## src/rtl/netdelay_pkg.sv

```systemverilog
// Shared types and default sizing for the net-delay probe.
package netdelay_pkg;

  localparam int unsigned WIDTH_DEF   = 32;
  localparam int unsigned CNT_W_DEF   = 8;
  localparam int unsigned TIMEOUT_DEF = 255;

  typedef enum logic [1:0] {
    IDLE = 2'd0,
    WAIT = 2'd1,
    DONE = 2'd2
  } state_t;

endpackage

```

## src/rtl/netdelay_probe.sv

```systemverilog
// Active checker for an inverting net-delay path.
// Launches a word on drive, waits for its bitwise inverse on sense and reports
// the round-trip latency in clock cycles, or a timeout.
// Ports:
//   clk, rst  - clock, asynchronous active-high reset
//   start     - measurement request, sampled only in IDLE
//   pattern   - launch word, captured when start is accepted
//   drive     - registered launch word toward the path under test
//   sense     - word returned from the path (expected ~drive)
//   busy      - high while a measurement is in flight (WAIT and DONE)
//   done      - one-cycle result-valid pulse
//   match_ok  - last measurement matched
//   timeout   - last measurement timed out
//   latency   - cycles from launch to match, or TIMEOUT on timeout
module netdelay_probe
  import netdelay_pkg::*;
#(
  parameter int unsigned WIDTH   = WIDTH_DEF,
  parameter int unsigned CNT_W   = CNT_W_DEF,
  parameter int unsigned TIMEOUT = TIMEOUT_DEF
) (
  input  logic             clk,
  input  logic             rst,
  input  logic             start,
  input  logic [WIDTH-1:0] pattern,
  output logic [WIDTH-1:0] drive,
  input  logic [WIDTH-1:0] sense,
  output logic             busy,
  output logic             done,
  output logic             match_ok,
  output logic             timeout,
  output logic [CNT_W-1:0] latency
);

  state_t             state_q, state_d;
  logic [CNT_W-1:0]   cnt_q, cnt_d;
  logic [WIDTH-1:0]   sense_q;
  logic [WIDTH-1:0]   drive_d;
  logic               busy_d, done_d, match_d, timeout_d;
  logic [CNT_W-1:0]   latency_d;

  // State and output registers; sense is resampled every edge.
  always_ff @(posedge clk or posedge rst) begin
    if (rst) begin
      state_q  <= IDLE;
      cnt_q    <= '0;
      sense_q  <= '0;
      drive    <= '0;
      busy     <= 1'b0;
      done     <= 1'b0;
      match_ok <= 1'b0;
      timeout  <= 1'b0;
      latency  <= '0;
    end else begin
      state_q  <= state_d;
      cnt_q    <= cnt_d;
      sense_q  <= sense;
      drive    <= drive_d;
      busy     <= busy_d;
      done     <= done_d;
      match_ok <= match_d;
      timeout  <= timeout_d;
      latency  <= latency_d;
    end
  end

  // Next-state and next-output logic.
  always_comb begin
    state_d   = state_q;
    cnt_d     = cnt_q;
    drive_d   = drive;
    busy_d    = busy;
    done_d    = 1'b0;
    match_d   = match_ok;
    timeout_d = timeout;
    latency_d = latency;

    case (state_q)
      IDLE: begin
        if (start) begin
          drive_d   = pattern;
          cnt_d     = '0;
          match_d   = 1'b0;
          timeout_d = 1'b0;
          busy_d    = 1'b1;
          state_d   = WAIT;
        end
      end

      WAIT: begin
        // cnt==0 only on the first WAIT cycle: skip the stale launch-edge sample.
        if (cnt_q == '0) begin
          cnt_d = CNT_W'(1);
        end else if (sense_q == ~drive) begin
          latency_d = cnt_q;
          match_d   = 1'b1;
          done_d    = 1'b1;
          state_d   = DONE;
        end else if (cnt_q == CNT_W'(TIMEOUT)) begin
          latency_d = CNT_W'(TIMEOUT);
          timeout_d = 1'b1;
          done_d    = 1'b1;
          state_d   = DONE;
        end else begin
          cnt_d = cnt_q + CNT_W'(1);
        end
      end

      DONE: begin
        busy_d  = 1'b0;
        state_d = IDLE;
      end

      default: begin
        state_d = IDLE;
      end
    endcase
  end

endmodule

```

## config.mk

```make
export PLATFORM = ihp-sg13g2
export DESIGN_NAME = netdelay_probe
export DESIGN_NICKNAME = d
export VERILOG_FILES = /design/src/rtl/netdelay_pkg.sv /design/src/rtl/netdelay_probe.sv
export SDC_FILE = /design/constraint.sdc
export NUM_CORES = 1
export LEC_CHECK = 0
export BUFFER_PORTS_ARGS = -buffer_cell sg13g2_buf_2
export CORE_MARGIN = 24
export CORE_UTILIZATION = 47
export CTS_BUF_LIST = sg13g2_buf_16
export DETAILED_ROUTE_END_ITERATION = 12
export HOLD_SLACK_MARGIN = 0.08
export PLACE_DENSITY = 0.88
export SETUP_SLACK_MARGIN = 0.02
export SLEW_MARGIN = 20
export SYNTH_ARGS = -nofsm -noshare
export SYNTH_HDL_FRONTEND = slang
export SYNTH_SLANG_ARGS = --single-unit
```

## constraint.sdc

```tcl
create_clock -name clk -period 2.1 [get_ports clk]
set_clock_uncertainty 0.05 [all_clocks]
set_input_delay 0.42 -clock clk [delete_from_list [all_inputs] [get_ports clk]]
set_output_delay 0.42 -clock clk [all_outputs]
set_load 0.05 [all_outputs]
```

==> results of run 1 <==
[report_power, final]
group	switching, W	internal (W)	total [W]
Combinational	0.000112	0.0000872	0.000199
Clock	0.000501	0.00118	0.00168
Sequential	0.0000279	0.00223	0.00226
Total	0.000641	0.00350	0.00414
[layer usage]
layer	vias to the layer above	share of wire	GRT usage
Metal3	52	0.42	0.0992
Metal1	1306	-	-
Metal5	-	0	0
Metal4	0	0.022	0
Metal2	1046	0.55	0.167
[cell usage after synthesis (all sizes together)]
cell type,count
dfrbpq,86
mux2,41
xnor2,28
nand2,13
a21oi,12
buf,11
nor2,9
nor4,9
or2,9
inv,7
nor3,7
nand4,6
a21o,4
xor2,4
a221oi,3
and4,3
o21ai,3
and2,2
and3,2
nand2b,2
nand3,2
nor2b,2
a22oi,1
nand3b,1
or4,1
[state kept, by name, summed over array words and instances, names as in the netlist]
| name | count |
|---|---|
| drive | 32 |
| sense_q | 32 |
| cnt_q | 8 |
| latency | 8 |
| state_q | 2 |
| busy | 1 |
| done | 1 |
| match_ok | 1 |
| timeout | 1 |
[through the flow]
| stage | instances | power [W] | hold slack [ps] |
|---|---|---|---|
| 5_1_grt | 422 | 0.00425 | 200 |
| 6_report | 422 | 0.00414 | 242 |
| 2_1_floorplan | 268 | 0.00238 | 231 |
| 3_3_place_gp | 395 | 0.00246 | 226 |
| 4_1_cts | 422 | 0.00416 | 228 |
| 3_5_place_dp | 395 | 0.00247 | 234 |
[cells by family (layout without fill, tap and decap cells)]
family	Yosys count	after routing	synth area share
DFF	86	86	0.647
muxes	41	41	0.115
buffers and inverters	18	172	0.0273
xor gates and xnor gates	32	32	0.0713
AOI/OAI and AO/OA	23	23	0.0371
and+or+nand+nor	68	68	0.102
[area by class of cell]
class / count / area (µm²) / share of cell area
timing repair buffer: 138 / 1210 / 0.144
multi-input combinational: 164 / 2120 / 0.252
clock buffer: 17 / 771 / 0.0917
clock inverter: 10 / 54.4 / 0.00648
sequential: 86 / 4210 / 0.501
inverter: 7 / 39.9 / 0.00475
[how the worst max path moves through the flow]
| stage | startpoint | to | slack, ps | cells after the start |
|---|---|---|---|---|
| floorplan | rst | busy$_DFFE_PP0P_ | 670 | 1 |
| global placement | drive[1]$_DFFE_PP0P_ | latency[3]$_DFFE_PP0P_ | 490 | 7 |
| detailed placement | drive[3]$_DFFE_PP0P_ | latency[7]$_DFFE_PP0P_ | 450 | 7 |
| CTS | drive[3]$_DFFE_PP0P_ | latency[7]$_DFFE_PP0P_ | 440 | 7 |
| global route | drive[29]$_DFFE_PP0P_ | latency[7]$_DFFE_PP0P_ | 270 | 7 |
| finish | drive[3]$_DFFE_PP0P_ | latency[0]$_DFFE_PP0P_ | 480 | 7 |
[cell usage in the layout, fill, tap and decap left out, types with 6 or more instances in the layout]
| master | instances |
|---|---|
| inv_1 | 16 |
| buf_16 | 17 |
| buf_1 | 24 |
| a21oi_1 | 12 |
| nand4_1 | 6 |
| mux2_1 | 39 |
| nor3_1 | 7 |
| dfrbpq_1 | 86 |
| nand2_1 | 13 |
| buf_2 | 114 |
| nor2_1 | 8 |
| nor4_1 | 7 |
| or2_1 | 9 |
| xnor2_1 | 28 |
==> results_dict.tcl, run 1 <==
set metrics [dict create \
    cts_resized 0 \
    hold_buffers 0 \
    syn_to_final_growth_pct 29.1 \
    grt_use_total 0.0648 \
    hold_violations 0 \
    r2r_slack_ps 480 \
    slew_violations 0 \
    tightest_slew_ps 301 \
    pre_cts_ws_ps 454 \
    antenna_found_initial 0 \
    cts_made_buffers 17 \
    rsz0062_at_grt "no" \
    drv_cap 0 \
    synth_top_cell_area_share 0.647 \
    cts.sinks 86 \
    post-route-util 0.630 \
    grt_pass1_vias 2627 \
    criticalPathCategory "flip-flop to flip-flop" \
    worst_ep_required_time_ps 2140 \
    grt_overflow 0 \
    htreeDepth 4 \
    place_congestion 0.565 \
    yosys.area.top_type "dfrbpq_1" \
    ir_drop_uv 6950 \
    wl_metal3_mm 5.54 \
    max-clock-path-buffers 2 \
    dieArea_mm2 0.0275 \
    n_tap_cell 0 \
    synthTopCellsByArea "dfrbpq_1 (65%), mux2_1 (11%), xnor2_1 (6.2%)" \
    slowest_delay_ps 220 \
    nets 481 \
    cp_data_arrival_time_ps 1660 \
    synthesis.area_mm2 0.00651 \
    worst_path_max_delay_cell "nand2_1" \
    drt_wl_total_mm 13.1 \
    syn_inst 268 \
    path_cells "xnor2_1 > nor4_1 > nand2_1 > nor4_1 > nand2_1 > buf_1 > mux2_1" \
    slew_headroom 0.880 \
    synth-seq-cells 86 \
    cts-root-buf "buf_16" \
    syn_area_per_cell_um2 24.3 \
    status "finished, violations left" \
    initial_core_util 0.488 \
    hold_start "sense[28]" \
    portBuffers 110 \
    endpoint_kind "flip-flop" \
    drt-pass1-iter-count 4 \
    path_delay_family "simple AND/OR/NAND/NOR gates" \
    violations "max-fanout violations" \
    dr_wl_metal4_um 281 \
    drive_gt1_frac 0.329 \
    finalSetupTns_ps 0 \
    synth.distinct_cells 32 \
    yosys_warnings 1 \
    cts_tree "done" \
    grt_pass1_wl_mm 19.8 \
    reg2reg_from "drive[3]$_DFFE_PP0P_" \
    die_h_um 166 \
    r2r_cells 7 \
    grt_max_degree 17 \
    cellLeakagePower_nw 378 \
    drv_fanout 1 \
    wl_per_cell_um 30.9 \
    min_delay_path_depth 1 \
    finalWorstSetupSlack_ps 483 \
    drtIter0Drc 127 \
    hpwl_mm 10.4 \
    num_vias 2404 \
    powerDensity_mw_per_mm2 492 \
    min_to "sense_q[28]$_DFF_PP0_" \
    drc 0 \
    antennaDiodeCount 0 \
    min_path_type "primary input to flip-flop" \
    cp_num_buf_inv 1 \
    fin_crit_sh 0.770 \
    clkLatencyLatePin_ps 210 \
    min_period_ps 1620 \
    clkTransAtPathRegs_ps 20 \
    die_width_um 166 \
    r2r-end "latency[0]$_DFFE_PP0P_" \
    setup_viol_count_final 0 \
    ys_seq_area_frac 0.647 \
    dpl_cell_area_mm2 0.00758 \
    synth_nets 335 \
    io-pin-count 111 \
    fin_area_mm2 0.00841 \
    fp-row-count 30 \
    max_freq_ghz 0.618 \
    critPathLaunchType "flip-flop" \
    drt-metal2-wl_mm 7.23 \
    n_fill_cell 633 \
    core_mm2 0.0133 \
    final_antenna_net_count 0 \
    path_max_fanout 8 \
    cts_setup_buffers 0 \
    avgViaCountPerCell 5.70 \
]
Note: power is estimated with default switching activity, not from simulation.
==> run 2, diff against run 1 <==
--- a/config.mk
+++ b/config.mk
@@ -7,11 +7,11 @@
 export LEC_CHECK = 0
 export BUFFER_PORTS_ARGS = -buffer_cell sg13g2_buf_2
 export CORE_MARGIN = 24
-export CORE_UTILIZATION = 47
+export CORE_UTILIZATION = 52
 export CTS_BUF_LIST = sg13g2_buf_16
 export DETAILED_ROUTE_END_ITERATION = 12
 export HOLD_SLACK_MARGIN = 0.08
-export PLACE_DENSITY = 0.88
+export PLACE_DENSITY = 0.91
 export SETUP_SLACK_MARGIN = 0.02
 export SLEW_MARGIN = 20
 export SYNTH_ARGS = -nofsm -noshare
==> constraint.sdc (replaced) <==
create_clock -name clk -period 1.65 [get_ports clk]
set_clock_uncertainty 0.05 [all_clocks]
set_input_delay 0.33 -clock clk [delete_from_list [all_inputs] [get_ports clk]]
set_output_delay 0.33 -clock clk [all_outputs]
set_load 0.05 [all_outputs]
==> run 2 against run 1 <==
Against the previous run:
- the run still ends with max-fanout violations unresolved
- sequential power grew 27%
- worst setup slack lost 340 ps
- cell area grew 1.1%
- utilization grew 8.7 points
- fmax grew 7.1%
- sequential cell count is the same
- die area shrank 6.9%
- total power grew 28%
- non-clock buffer count grew 5
- via count grew 7.3%
- clock-buffer cell count is the same
- largest cell class unchanged
==> results_dict.tcl, run 2 (synthesized netlist as in run 1, its figures left out) <==
set metrics [dict create \
    final_antenna_net_count 0 \
    tightest_slew_ps 316 \
    fin_area_mm2 0.00850 \
    slew_violations 0 \
    max_freq_ghz 0.662 \
    fin_crit_sh 0.915 \
    drv_cap 0 \
    grt_overflow 0 \
    syn_to_final_growth_pct 30.5 \
    min_period_ps 1510 \
    cts.sinks 86 \
    final_cell_mix "buf_2 (116), dfrbpq_1 (86), mux2_1 (39)" \
    dpl_cell_area_mm2 0.00765 \
    drv_fanout 1 \
    slew_headroom 0.874 \
    avgViaCountPerCell 6.04 \
    cellLeakagePower_nw 288 \
    critPathLaunchType "flip-flop" \
    worst_path_max_delay_cell "or4_1" \
    status "finished, violations left" \
    violations "max-fanout violations" \
    min_path_type "primary input to flip-flop" \
    htreeDepth 4 \
    setup_viol_count_final 0 \
    nets 486 \
    ir_drop_uv 8410 \
    drc 0 \
    portBuffers 110 \
    hold_violations 0 \
    io-pin-count 111 \
    drtIter0Drc 150 \
    criticalPathCategory "flip-flop to flip-flop" \
    ff_latch_area_mm2 0.00421 \
    largestRegisters "drive x32, sense_q x32" \
    clkLatencyLatePin_ps 210 \
    powerDensity_mw_per_mm2 622 \
    endpoint_kind "flip-flop" \
    cts-root-buf "buf_16" \
    drive_gt1_frac 0.342 \
    grt_max_degree 17 \
    wl_per_cell_um 33.0 \
    max-clock-path-buffers 2 \
    cts_tree "done" \
    die_h_um 160 \
    fp-row-count 28 \
    initial_core_util 0.550 \
    num_vias 2580 \
    n_tap_cell 0 \
    drt_wl_total_mm 14.1 \
    multi_input_area_mm2 0.00212 \
    final_common_cell "buf_2" \
    slowest_delay_ps 280 \
    path_max_fanout 8 \
    rsz0062_at_grt "no" \
    grt_pass1_vias 2750 \
    n_fill_cell 456 \
    clkTransAtPathRegs_ps 20 \
    grt_pass1_wl_mm 20.9 \
    cp_num_buf_inv 2 \
    antennaDiodeCount 0 \
    finalSetupTns_ps 0 \
    core_mm2 0.0118 \
    grt_use_total 0.0749 \
    hpwl_mm 10.3 \
    holdWs_ps 157 \
    path_cells "xnor2_1 > nor4_2 > nand4_1 > or4_1 > buf_2 > buf_1 > a21oi_1 > a21o_1" \
    antenna_found_initial 0 \
    place_congestion 0.559 \
    cts_made_buffers 17 \
    die_width_um 160 \
    cp_data_arrival_time_ps 1550 \
    path_delay_family "simple AND/OR/NAND/NOR gates" \
    dieArea_mm2 0.0256 \
    worst_ep_required_time_ps 1690 \
    drt-pass1-iter-count 5 \
]
==> run 2: power by group <==
| part | internal (W) | total, W | switching (W) |
|---|---|---|---|
| clock | 0.00150 | 0.00215 | 0.000646 |
| combinational | 0.000111 | 0.000261 | 0.000150 |
| sequential | 0.00284 | 0.00287 | 0.0000376 |
==> run 2: worst paths after layout <==
check                                          start                     to  slack (ps)  depth (start not counted)
worst max-delay path            drive[4]$_DFFE_PP0P_   cnt_q[4]$_DFFE_PP0P_         140                          8
worst min-delay path                        sense[0]   sense_q[0]$_DFF_PP0_         160                          1
worst max register to register  drive[4]$_DFFE_PP0P_   cnt_q[4]$_DFFE_PP0P_         140                          8
worst min register to register  match_ok$_DFFE_PP0P_   match_ok$_DFFE_PP0P_         240                          2
max in group asynchronous                        rst  sense_q[14]$_DFF_PP0_         760                          4
min in group asynchronous                        rst  drive[20]$_DFFE_PP0P_         330                          2
==> run 2: area by class of cell <==
class / instances / area share
Multi-Input combinational cell: 164 / 0.250
Clock inverter: 10 / 0.00641
Timing Repair Buffer: 143 / 0.152
Inverter: 7 / 0.00470
Sequential cell: 86 / 0.496
Clock buffer: 17 / 0.0908
==> run 2: what timing repair did <==
item | 4_1_cts | 5_1_grt
hold buffers | 0 | 0
setup endpoints to repair | 0 | 11
setup buffers | 0 | 3
resized for setup | 0 | 1
==> run 2: routing by layer <==
metal | track usage | vias up | routed length, µm
Metal3 | 0.118 | 57 | 6340
Metal2 | 0.189 | 1212 | 7440
Metal1 | - | 1311 | -
Metal4 | 0.000175 | 0 | 299
Metal5 | 0 | - | 0
==> run 2: per-stage QoR <==
stage                util  total power [W]  setup slack, ps  std cells
floorplan               -          0.00303              226        268
global placement    0.646          0.00314              183        397
detailed placement  0.646          0.00315              128        397
CTS                 0.716          0.00531              119        424
global route        0.718          0.00541             20.6        427
finish              0.718          0.00528              140        427
==> run 3, diff against run 2 <==
==> constraint.sdc (replaced) <==
create_clock -name clk -period 1.4 [get_ports clk]
set_clock_uncertainty 0.05 [all_clocks]
set_input_delay 0.28 -clock clk [delete_from_list [all_inputs] [get_ports clk]]
set_output_delay 0.28 -clock clk [all_outputs]
set_load 0.05 [all_outputs]
==> run 3 against run 2 <==
Against the previous run:
- the run ends with max-fanout violations, negative setup slack unresolved
- die area unchanged
- first-iteration DRC count up 40%
- utilization increased by 2.0 points
- global-route usage barely moved
- worst setup slack worse by 250 ps
- sequential power is 18% higher
- combinational power increased by 26%
- clock power up 21%
- via count grew 7.6%
- critical endpoint is now latency[1]$_DFFE_PP0P_
==> results_dict.tcl, run 3 (synthesized netlist as in run 1, its figures left out) <==
set metrics [dict create \
    min_path_type "primary input to flip-flop" \
    htreeDepth 4 \
    pre_cts_ws_ps -192 \
    drc 0 \
    drt_wl_total_mm 16.0 \
    clkLatencyLatePin_ps 210 \
    hpwl_mm 10.7 \
    reg2reg_from "drive[11]$_DFFE_PP0P_" \
    grt_max_degree 17 \
    drv_cap 0 \
    portBuffers 110 \
    wl_per_cell_um 35.8 \
    cts_made_buffers 17 \
    violations "max-fanout violations, negative setup slack" \
    drtIter0Drc 210 \
    cts.sinks 86 \
    num_vias 2777 \
    n_fill_cell 430 \
    hold_violations 0 \
    path_max_fanout 8 \
    r2r_cells 8 \
    ir_drop_uv 12300 \
    ff_latch_area_mm2 0.00424 \
    critPathLaunchType "flip-flop" \
    final_antenna_net_count 0 \
    min_delay_path_depth 1 \
    initial_core_util 0.550 \
    slew_violations 0 \
    cellLeakagePower_nw 283 \
    io-pin-count 111 \
    dieArea_mm2 0.0256 \
    antennaDiodeCount 0 \
    max_freq_ghz 0.664 \
    busiest_layer "Metal2" \
    grtUsagemetal3 0.118 \
    grt_pass1_vias 2809 \
    r2r_slack_ps -110 \
    grt_util_metal4 0.00437 \
    n_tap_cell 0 \
    avgViaCountPerCell 6.23 \
    setup_viol_count_final 13 \
    worst_ep_required_time_ps 1440 \
    syn_to_final_growth_pct 34.1 \
    rsz0062_at_grt "yes" \
    final_common_cell "buf_2" \
    p_total_w 0.00633 \
    drt-pass1-iter-count 4 \
    place_congestion 0.569 \
    drive_gt1_frac 0.374 \
    min_to "sense_q[0]$_DFF_PP0_" \
    cp_data_arrival_time_ps 1550 \
    fp-row-count 28 \
    grt_use_total 0.0754 \
    cts_tree "done" \
    hold_start "sense[0]" \
    die_h_um 160 \
    r2r-end "latency[1]$_DFFE_PP0P_" \
    criticalPathCategory "flip-flop to flip-flop" \
    nets 500 \
    grt_overflow 0 \
    multi_input_area_mm2 0.00216 \
    max-clock-path-buffers 2 \
    finalWorstSetupSlack_ps -105 \
    use_metal2 0.187 \
    powerDensity_mw_per_mm2 725 \
    cts-root-buf "buf_16" \
    endpoint_kind "flip-flop" \
    antenna_found_initial 0 \
    tightest_slew_ps 235 \
    slew_headroom 0.906 \
    status "finished, violations left" \
    largestRegisters "drive x32, sense_q x32" \
    core_mm2 0.0118 \
    clkTransAtPathRegs_ps 30 \
    fin_crit_sh 1.08 \
    min_period_ps 1510 \
    die_width_um 160 \
    drv_fanout 1 \
    final_cell_mix "buf_2 (117), dfrbpq_1 (72), mux2_1 (39)" \
    startpoint "drive[11]$_DFFE_PP0P_" \
    grt_pass1_wl_mm 21.1 \
]
[run 3: cell types whose count changed in the layout (fill, tap and decap cells not counted), sizes merged]
| cell | change |
|---|---|
| buf | +11 |
| inv | +5 |
| dlygate4sd3 | +3 |
[run 3: area by class of cell]
cell class | count | area share
flip-flops and latches | 86 | 0.485
multi-input cells | 164 | 0.247
repair buffers | 157 | 0.165
clock buffers | 17 | 0.0883
clock inverters | 15 | 0.00935
inverters | 7 | 0.00457
[run 3: per-stage QoR]
stage | TNS (ps) | hold WS [ps] | utilization | std cells | area [µm²]
2_1_floorplan | 0 | 231 | - | 268 | 6530
3_3_place_gp | 0 | 227 | 0.651 | 405 | 7710
3_5_place_dp | -1760 | 232 | 0.652 | 406 | 7710
4_1_cts | 0 | 83.6 | 0.726 | 439 | 8600
5_1_grt | -2150 | 64.5 | 0.738 | 446 | 8730
6_report | -964 | 105 | 0.738 | 446 | 8730
[run 3: worst max-delay path, stage by stage (launching register included)]
cell      delay, ps
dfrbpq_2        200
xnor2_1         130
nor4_2          220
buf_1           130
nand4_1         150
nor4_2          150
nand2_2         110
buf_8           110
mux2_1          130
[run 3: power by group]
part           total, W  internal [W]  switching [W]
Clock           0.00260       0.00178       0.000817
Combinational  0.000330      0.000139       0.000191
Sequential      0.00340       0.00335      0.0000474
[run 3: how the worst max path moves through the flow]
stage                                   to  slack, ps  depth (start not counted)
floorplan             cnt_q[3]$_DFFE_PP0P_         20                          8
global placement     drive[22]$_DFFE_PP0P_         20                          6
detailed placement    drive[2]$_DFFE_PP0P_       -190                          7
CTS                   cnt_q[0]$_DFFE_PP0P_          2                          7
global route        latency[1]$_DFFE_PP0P_       -190                          8
finish              latency[1]$_DFFE_PP0P_       -110                          8
[run 3: per-layer routing]
layer	up-vias	wire [µm]
Metal1	1340	-
Metal2	1327	8490
Metal3	108	6820
Metal4	2	667
Metal5	-	8
[run 3: timing repair]
item / in CTS / in global routing
endpoints found under the hold margin: 0 / 3
resized for setup: 3 / 13
setup buffers: 1 / 4
pin swaps: 3 / 12
endpoints found under the setup margin: 20 / 23
hold buffers: 0 / 3
